`config.mk`:
```
export PLATFORM = asap7
export DESIGN_NAME = serial_subtractor
export DESIGN_NICKNAME = d
export VERILOG_FILES = /design/src/rtl/serial_sub_pkg.sv /design/src/rtl/full_subtractor_bit.sv /design/src/rtl/serial_subtractor.sv
export SDC_FILE = /design/constraint.sdc
export NUM_CORES = 1
export LEC_CHECK = 0
export ABC_AREA = 1
export BUFFER_PORTS_ARGS = -buffer_cell BUFx2_ASAP7_75t_R
export CORE_UTILIZATION = 55
export CORNER = BC
export CTS_BUF_LIST = BUFx16f_ASAP7_75t_R
export CTS_CLUSTER_DIAMETER = 5
export DETAILED_ROUTE_END_ITERATION = 6
export PLACE_DENSITY = 0.78
export SETUP_SLACK_MARGIN = 50.0
export SLEW_MARGIN = 20
export SYNTH_ARGS = -nofsm -noshare
export SYNTH_HDL_FRONTEND = slang
export SYNTH_SLANG_ARGS = --single-unit
```
`constraint.sdc`:
```
# times in ps, capacitances in fF
create_clock -name clk -period 180 [get_ports clk]
set_input_delay 9 -clock clk [delete_from_list [all_inputs] [get_ports clk]]
set_output_delay 9 -clock clk [all_outputs]
set_load 0.5 [all_outputs]
```
`src/rtl/serial_sub_pkg.sv`:
```
// Shared types and constants for the bit-serial subtractor.
// Holds the controller state encoding and the default operand width.
package serial_sub_pkg;

    typedef enum logic [1:0] {
        IDLE = 2'd0,
        RUN  = 2'd1,
        DONE = 2'd2
    } state_t;

    localparam int DEFAULT_WIDTH = 8;

    // A single-bit operand still needs a one-bit counter.
    function automatic int cntWidth(input int width);
        return (width > 1) ? $clog2(width) : 1;
    endfunction

endpackage

```
`src/rtl/full_subtractor_bit.sv`:
```
// One-bit full subtractor cell: difference and borrow for x - y - br_in.
module full_subtractor_bit (
    input  logic x,
    input  logic y,
    input  logic br_in,
    output logic d,
    output logic br_out
);

    logic w_xorXY;

    assign w_xorXY = x ^ y;
    assign d       = w_xorXY ^ br_in;
    assign br_out  = (~x & y) | (~w_xorXY & br_in);

endmodule

```
`src/rtl/serial_subtractor.sv`:
```
// Bit-serial subtractor: computes {b_out, diff} = a - b - b_in one bit per cycle, LSB first.
// A start in IDLE latches the operands; done pulses for one cycle when the result is loaded.
module serial_subtractor
    import serial_sub_pkg::*;
#(
    parameter int WIDTH = DEFAULT_WIDTH
) (
    input  logic             clk,
    input  logic             rst,
    input  logic             start,
    input  logic [WIDTH-1:0] a,
    input  logic [WIDTH-1:0] b,
    input  logic             b_in,
    output logic             ready,
    output logic             done,
    output logic [WIDTH-1:0] diff,
    output logic             b_out
);

    localparam int             CW   = cntWidth(WIDTH);
    localparam logic [CW-1:0]  LAST = CW'(WIDTH - 1);

    state_t           r_state;
    logic [CW-1:0]    r_count;
    logic [WIDTH-1:0] r_aShift;
    logic [WIDTH-1:0] r_bShift;
    logic [WIDTH-1:0] r_dShift;
    logic [WIDTH-1:0] r_diff;
    logic             r_borrow;
    logic             r_bOut;
    logic             r_done;
    logic             r_ready;

    logic             w_d;
    logic             w_borrowNext;
    logic [WIDTH-1:0] w_dShiftNext;

    full_subtractor_bit u_cell (
        .x      (r_aShift[0]),
        .y      (r_bShift[0]),
        .br_in  (r_borrow),
        .d      (w_d),
        .br_out (w_borrowNext)
    );

    // New difference bits enter at the MSB so the LSB-first stream lands in place after WIDTH shifts.
    assign w_dShiftNext = WIDTH'({w_d, r_dShift} >> 1);

    always_ff @(posedge clk) begin
        if (rst) begin
            r_state  <= IDLE;
            r_count  <= '0;
            r_aShift <= '0;
            r_bShift <= '0;
            r_dShift <= '0;
            r_borrow <= 1'b0;
            r_diff   <= '0;
            r_bOut   <= 1'b0;
            r_done   <= 1'b0;
            r_ready  <= 1'b1;
        end else begin
            case (r_state)
                IDLE: begin
                    r_done <= 1'b0;
                    if (start) begin
                        r_aShift <= a;
                        r_bShift <= b;
                        r_borrow <= b_in;
                        r_count  <= '0;
                        r_ready  <= 1'b0;
                        r_state  <= RUN;
                    end
                end
                RUN: begin
                    r_aShift <= r_aShift >> 1;
                    r_bShift <= r_bShift >> 1;
                    r_dShift <= w_dShiftNext;
                    r_borrow <= w_borrowNext;
                    if (r_count == LAST) begin
                        r_count <= '0;
                        r_diff  <= w_dShiftNext;
                        r_bOut  <= w_borrowNext;
                        r_done  <= 1'b1;
                        r_state <= DONE;
                    end else begin
                        r_count <= r_count + 1'b1;
                    end
                end
                DONE: begin
                    r_done  <= 1'b0;
                    r_ready <= 1'b1;
                    r_state <= IDLE;
                end
                default: begin
                    r_done  <= 1'b0;
                    r_ready <= 1'b1;
                    r_state <= IDLE;
                end
            endcase
        end
    end

    assign ready = r_ready;
    assign done  = r_done;
    assign diff  = r_diff;
    assign b_out = r_bOut;

endmodule

```
==> results.txt, run 1 <==
- STA classifies the critical path endpoint as a register.
- Reg-to-reg critical path startpoint: r_state[0]
- Arrival time at the worst endpoint: 163 ps
- For this configuration, the core starts out at a cell density of 0.572.
* Overflow left after global routing: 0
* Net count of the finished layout: 309
- Distinct cell type count of the synthesized netlist: 20
* Final Hold Viols: 0
- Overall track demand over capacity in global routing: 0.0746
- The count of buffers added on input and output ports is 30.
- In this run the static leakage power is 20.7 nW.
- Startpoint of the worst hold path: b[5]
* Sink of the worst hold path: r_bShift[5]
- Unrepaired setup endpoints after global routing: true
- For this block, wires on M2 add up to 208 um.
- Number of detailed-routing iterations run before antenna repair: 4
- Drt initial violations: 28
* Cell area after synthesis: 31.1 um^2
- Final antenna diode count: 0
- Routability congestion estimate: 0.506
- Number of top-level design ports: 31
* Number of H-tree levels: 2
* Post-Place Cell Area: 34.6 um^2
- For the finished layout, the period the worst path requires is 143 ps.
- For this block, the routed nets add up to 509 um of wire.
* Wire length of the first global-routing pass: 868 um
* Result of the run: completed
* Cell Count, Final, Fillers Out: approximately 340
* DRC violations left: 0
- Routed length on M4: 40 um
* Area of the die: between 90 and 100 um^2
- Filler cells: approximately 280
- Registers take 11.7 um^2.
* Wire length per cell after detailed routing: 1.48 um
* Layout overhead on the synthesized area: 21.5%
- Dividing the final minimum period by the clock period gives 0.793.
- Synthesis produced a netlist with a net count of approximately 270.
- For this block, the via count after detailed routing is 2063.
- At the worst endpoint, the required time is roughly 200 ps.
- Once placement completed, the tool counted placed cells totaling 325.
- The floorplan step set the die width to 9.52 um.
* Via-to-Cell Ratio: 6.01
* Largest net degree at the start of global routing: 32
- M3 Wirelength: 238 um
* TritonCTS clock tree: done
* Clock root buffer: BUFx16f_ASAP7_75t_R
* Area of the core: 54.3 um^2
- In the synthesized netlist, the number of instances is 246.
- Detailed placement finished with a half-perimeter wire length of 333 um.
- Headroom to the max-slew limit came out at 0.741.
* Flops & latches, synth: 40
- Highest fanout seen on the critical path: 6
- Reg-to-reg slack, setup: 37 ps
* Worst reg-to-reg path cell count: 5
- Classification of the worst-slack hold path: primary input to register
- Worst slew pin tran: approximately 83 ps
- Setup violations remaining at the end of the flow were counted as 0.
* Area of combinational cells with multiple inputs: 15.6 um^2
- Across the VDD grid, the largest voltage drop is just over 8 mV.
- The max-slew violation total from the final report came to 0.
- Number of buffers on the longest clock path: 2
- Final design area excluding fillers: between 30 and 40 um^2
* CTS clock-pin slew for the worst setup and hold paths: 9 ps
- Synth warnings: 1
- The number of clock buffers added by TritonCTS is 5.
- For the final database, setup skew stands at 2.20 ps.
* Maximum clock frequency: 7.01 GHz
- The detail route stage leaves a number of antenna-violating nets equal to 0.
- The worst setup path is of the register to register kind.
- Total power for the finished layout comes to 975 uW.
- For the final routed database, the setup TNS stands at 0 ps.
* Power density relative to cell area: 25800 nW/um^2
- The worst setup path is launched from a register.
- Post-synthesis sequential area ratio: 0.375
- Chip height: 9.52 um
* Avg Cell Area, Syn: approximately 0.13 um^2
- Of the cells placed in the final design, the portion with a size suffix greater than 1 is 0.239.
- Endpoint of the worst register-to-register path: r_borrow
* Clock latency at the later pin of the worst-skew pair: between 30 and 40 ps
- The number of global-route vias before repair came to 2019.
- After floorplanning, the core was divided into 27 placement rows.
- The worst hold path was traced through 5 stages.
- Number of sinks driven by the clock tree: 40
- Max-capacitance violation count: 0
-- repair_timing --
| action | 4_1_cts | 5_1_grt |
|---|---|---|
| hold endpoints to repair | 2 | 0 |
| gates resized for setup | 12 | 2 |
| pin swaps | 5 | 6 |
| setup buffers | 4 | 0 |
| setup endpoints to repair | 40 | 38 |
| cloned | 3 | 1 |
| hold buffers | 2 | 0 |
-- cell usage after synthesis --
cell	n	share of area
BUFx3_ASAP7_75t_R	3	0.0084
AOI211x1_ASAP7_75t_R	15	0.084
FAx1_ASAP7_75t_R	1	0.0066
OA21x2_ASAP7_75t_R	3	0.0099
BUFx6f_ASAP7_75t_R	4	0.019
NOR3x1_ASAP7_75t_R	1	0.0052
AND2x2_ASAP7_75t_R	1	0.0028
NOR2x1_ASAP7_75t_R	18	0.051
OAI21x1_ASAP7_75t_R	12	0.045
AO22x1_ASAP7_75t_R	1	0.0042
NAND2x1_ASAP7_75t_R	9	0.025
AND3x1_ASAP7_75t_R	1	0.0028
AO21x1_ASAP7_75t_R	23	0.065
NAND3x1_ASAP7_75t_R	10	0.052
NAND2x2_ASAP7_75t_R	1	0.0047
INVx4_ASAP7_75t_R	1	0.0028
AOI21x1_ASAP7_75t_R	36	0.14
BUFx2_ASAP7_75t_R	9	0.021
DFFHQNx1_ASAP7_75t_R	40	0.38
INVx1_ASAP7_75t_R	57	0.080
-- state kept, by name (all words and copies together) (netlist names) --
signal    cells
diff          8
r_aShift      8
r_bShift      8
r_dShift      7
r_count       3
r_state       2
b_out         1
done          1
r_borrow      1
ready         1
-- final cells by class --
class | count | area share
clock buffers | 5 | 0.0425
clock inverters | 3 | 0.00386
inverters | 58 | 0.0683
multi-input cells | 133 | 0.413
flip-flops and latches | 40 | 0.310
well taps | 54 | 0.0417
repair buffers | 50 | 0.120
-- critical path, stage by stage (launching register included) --
cell                  delay (ps)
DFFHQNx2_ASAP7_75t_R          49
INVx4_ASAP7_75t_R             11
OAI21x1_ASAP7_75t_R           19
BUFx4f_ASAP7_75t_R            23
AO21x1_ASAP7_75t_R            18
NOR2x1_ASAP7_75t_R             8
-- worst max-delay path by stage --
stage / from / end / slack (ps)
2_1_floorplan: r_state[0] / r_aShift[1] / 33
4_1_cts: r_state[0] / r_aShift[3] / 41
6_report: r_state[0] / r_borrow / 37
5_1_grt: r_state[0] / r_aShift[3] / 35
3_3_place_gp: r_state[1] / diff[0] / 30
3_5_place_dp: r_state[1] / diff[7] / 28
-- power by group --
part | leakage (nW) | switching [mW] | internal, mW
Sequential | 6.60 | 0.0196 | 0.374
Combinational | 12.4 | 0.110 | 0.0799
Clock | 1.70 | 0.135 | 0.257
Total | 20.7 | 0.265 | 0.710
-- layout by cell type, fill, tap and decap left out, types with 2 or more instances in the layout --
master	netlist	final
OA21x2_ASAP7_75t_R	3	3
INVx1_ASAP7_75t_R	57	59
NAND3x1_ASAP7_75t_R	10	10
BUFx3_ASAP7_75t_R	3	10
AOI211x1_ASAP7_75t_R	15	15
BUFx16f_ASAP7_75t_R	0	5
BUFx2_ASAP7_75t_R	9	32
DFFHQNx1_ASAP7_75t_R	40	37
NAND2x1_ASAP7_75t_R	9	7
DFFHQNx2_ASAP7_75t_R	0	3
NOR2x1_ASAP7_75t_R	18	18
AOI21x1_ASAP7_75t_R	36	36
BUFx10_ASAP7_75t_R	0	2
OAI21x1_ASAP7_75t_R	12	12
BUFx6f_ASAP7_75t_R	4	3
BUFx4f_ASAP7_75t_R	0	2
AO21x1_ASAP7_75t_R	23	23
NAND2x2_ASAP7_75t_R	1	4
-- kinds of logic (layout without fill, tap and decap cells) --
logic type	count (synthesis)	after routing	synth area share
AO/OA/AOI/OAI	90	90	0.344
buffers and inverters	74	116	0.131
flip-flops	40	40	0.375
adder cells (fa/ha/maj)	1	1	0.00657
AND/OR/NAND/NOR	41	42	0.143
-- stage by stage --
stage | hold slack [ps] | worst slack (ps) | util
after floorplan | 13.8 | 32.8 | -
after global placement | 26.7 | 29.7 | 0.637
after detailed placement | 27.2 | 28.2 | 0.637
after CTS | 1.89 | 41.0 | 0.693
after global routing | 2.88 | 34.9 | 0.695
final | 2.42 | 37.3 | 0.695
-- per-layer routing --
layer | vias up | GRT usage | share of wire
M1 | 864 | - | -
M7 | - | 0 | 0
M3 | 105 | 0.140 | 0.47
M6 | 0 | 0 | 0
M2 | 1072 | 0.172 | 0.41
M5 | 0 | 0.0274 | 0.043
M4 | 22 | 0.0243 | 0.079
No activity file was read; power rests on OpenSTA's default activity.
==> run 2, diff against run 1 <==
ABC_AREA = 0   (was 1)
PLACE_DENSITY = 0.79   (was 0.78)
clock period = 134 ps   (was 180 ps; I/O delays follow)
==> results.txt, run 2 <==
* Classification of the worst-slack hold path: primary input to register
* Inserted Clock Buffers: 5 (unchanged)
- Routed WL: 512 um (+0.59%)
- Util after Layout: 0.834 (+0.139)
- M3 Wirelength: 286 um (+20%)
- Wire length of the first global-routing pass: 843 um (-2.9%)
- Cell area after synthesis: 25.2 um^2 (-19%)
* Most frequent cells in the layout: 47 x BUFx3_ASAP7_75t_R, 37 x DFFHQNx1_ASAP7_75t_R, 35 x BUFx2_ASAP7_75t_R
- TritonCTS built the clock tree.
- Via-to-Cell Ratio: 6.06 (+0.68%)
- The number of endpoints with negative hold slack in the final report was 0 (unchanged).
* DRC violations left: 0 (unchanged)
* Initial Utilization: 0.580 (+0.00804)
- Most frequent cell after synthesis: DFFHQNx1_ASAP7_75t_R
- Detail Placement HPWL: 341 um (+2.6%)
* Master of the slowest instance on the critical path: DFFHQNx2_ASAP7_75t_R
* Wire length per cell after detailed routing: 1.66 um (+12%)
* Area of the die: 76.8 um^2 (-15%)
* Cell Count, Final, Fillers Out: 308 (-10%)
- The final net count is 280 (-9.4%).
* Number of pins exceeding their max-slew limit in the final report: 0 (unchanged)
* Min setup slack post-route: -14.9 ps (-52.2 ps)
- Vias in the first global route: 1907 (-5.5%)
* Core Rows: 24 (-11%)
- Share of cells above drive strength 1: 0.527 (+0.288)
- Number of buffers on the longest clock path: 2 (unchanged)
- The number of nets in the synthesized netlist came to 191 (-28%).
* Arrival time at the worst endpoint: 168 ps (+5 ps)
* Distinct cell type count of the synthesized netlist: 25 (+25%)
- The number of optimization iterations in the first detailed-route pass is 2 (-2).
- The CTS H-tree depth came to 2 (unchanged).
* Share of synthesized registers carrying an async set or reset: 0 (unchanged)
* Crit path largest cell delay: 42 ps (-7 ps)
- The clock transition at the registers of the reported paths was 9 ps (about the same).
* Unrepaired setup endpoints after global routing: true
- The count of pins on the block boundary came to 31 (unchanged).
- The global-route usage over all layers came to 0.0852 (+0.0106).
* Element type at the critical path start: register
- M3 Use GR: 0.187 (+0.0469)
* Flops & latches, synth: 40 (unchanged)
- The via count came to 1865 (-9.6%).
- Pre-CTS setup slack: -16.9 ps (-45.1 ps)
- The global routing usage on M4 is 0.0359 (+0.0116).
- The run finished, with violations left.
* Crit path time final: 149 ps (+6.23 ps)
- The last weighted congestion value of the routability-driven placer was 0.484 (-4.3%).
- Worst setup EP type: register
* M2 WL: 170 um (-18%)
* Data required time of the worst path: 153 ps (-47 ps)
* Avg Cell Area, Syn: 0.148 um^2 (+17%)
* Setup violation total in the final timing report: 37 (+37)
* Global routing M2 resource utilization: 0.161 (-0.0114)
* Share of Yosys cell area claimed by the top area cell type: 0.463 (+0.0881)
- The total of max-cap violations is 0 (unchanged).
- Walking the worst path, the cells encountered are OR4x1 > OR3x2 > BUFx6f > OAI22x1.
* Crit Path Class: register to register
* Routed length on M4: 37 um (-7.5%)
* Final Cycle Share: 1.11 (+0.319)
- Fin Clk Skew: 2.09 ps (-0.110 ps)
* Clock root buffer: BUFx16f_ASAP7_75t_R
* Chip height: 8.76 um (-7.9%)
* Area of the core: 43.4 um^2 (-20%)
- The area growth from synthesis to layout is 43.9%.
* Library cell with the largest summed area after synthesis: DFFHQNx1_ASAP7_75t_R
* Die width: 8.76 um (-7.9%)
* Worst slew pin tran: 42.2 ps (-40.7 ps)
- The most used flip-flop cell after synthesis is DFFHQNx1_ASAP7_75t_R.
* Failing checks: negative setup slack
* Cell count after placement: 264 (-19%)
- Highest ir drop seen on vdd: 10.0 mV (+22%)
- The largest net degree at the start of global routing is 14 (-56%).
- LEAKAGE: 24.5 nW (+18%)
- The number of standard cells after synthesis was 170 (-31%).
* Highest fanout seen on the critical path: 6 (unchanged)
- Number of sinks driven by the clock tree: 40 (unchanged)
* Rel. slew slack: 0.868 (+0.127)
- The layer flagged by global routing as most heavily used is M3.
- Maximum clock frequency: 6.71 GHz (-4.2%)
* Count of buffers from port buffering: 30 (unchanged)
- Most common cell after layout, fill and taps aside: BUFx3_ASAP7_75t_R
* Power density relative to cell area: 35800 nW/um^2 (+39%)
* Synth warnings: 1 (unchanged)
* Final antenna diode count: 0 (unchanged)
- Drt initial violations: 40 (+43%)
- The share of the yosys chip area belonging to registers was 0.463 (+0.0881).
* Min Hold Slack: 0.729 ps (-1.69 ps)
- Overflow left after global routing: 0 (unchanged)
- Most numerous cell types in the synthesized netlist: 40 x DFFHQNx1_ASAP7_75t_R, 24 x NAND2x1_ASAP7_75t_R, 20 x INVx1_ASAP7_75t_R, 14 x OA21x2_ASAP7_75t_R, 13 x AOI221x1_ASAP7_75t_R
* Setup_tns: -329 ps (-329 ps)
* Number of routed nets with antenna violations: 0 (unchanged)
* Leading post-synthesis cells by cell area: DFFHQNx1_ASAP7_75t_R 46%, AOI221x1_ASAP7_75t_R 11%, NAND2x1_ASAP7_75t_R 8.3%, OA21x2_ASAP7_75t_R 5.7%, OAI22x1_ASAP7_75t_R 4.6%
* Clock latency at the later pin of the worst-skew pair: 31 ps (about the same)
[run 2: cells by family after synthesis]
logic type               Yosys count  share of synthesized area
buffers and inverters             34                     0.0829
adder cells (fa/ha/maj)            1                    0.00811
flip-flops                        40                      0.463
AO/OA/AOI/OAI                     58                      0.316
AND/OR/NAND/NOR                   37                      0.130
[run 2: path summary, 6_finish.rpt]
| check | from | endpoint | slack, ps | cells past startpoint |
|---|---|---|---|---|
| worst max-delay path | r_count[0] | diff[0] | -15 | 4 |
| worst min-delay path | a[7] | r_aShift[7] | 0.7 | 3 |
| worst max register to register | r_count[0] | diff[0] | -15 | 4 |
| worst min register to register | r_dShift[2] | diff[1] | 35 | 1 |
[run 2: area by class of cell]
type	count	area [um^2]
Clock buffer	6	1.92
Clock inverter	2	0.131
Fill cell	186	7.19
Inverter	22	1.08
Multi-Input combinational cell	96	11.5
Sequential cell	40	11.7
Tap cell	48	1.40
Timing Repair Buffer	94	8.41
[run 2: repair_timing]
item                                   4_1_cts  5_1_grt
gates cloned                                 2        0
resized for setup                           28        2
endpoints found under the hold margin       15        0
setup endpoints to repair                   51       51
setup buffers                               12        6
hold buffers                                16        0
pin swaps                                    8        8
[run 2: worst max-delay path: cells and delay by family (launching register included)]
family | cells | cell delay [ps]
AOI/OAI and AO/OA | 1 | 11
buffers and inverters | 1 | 19
DFF | 1 | 42
and+or+nand+nor | 2 | 63
[run 2: where the power goes]
group          switching, mW  internal [mW]  leakage (nW)
clock                  0.197          0.413          2.04
sequential            0.0204          0.486          6.59
combinational         0.0839         0.0963          15.8
total                  0.301          0.995          24.5
[run 2: layer usage]
metal	share of wire	vias up
M4	0.072	19
M3	0.56	78
M6	0	0
M5	0.033	0
M1	-	771
M2	0.33	997
M7	0	-
[run 2: metrics by stage]
| step | area (um^2) | total power [mW] |
|---|---|---|
| finish | 36.2 | 1.30 |
| global route | 36.2 | 1.32 |
| CTS | 35.6 | 1.29 |
| detailed placement | 30.6 | 0.673 |
| global placement | 30.6 | 0.670 |
| floorplan | 25.5 | 0.631 |
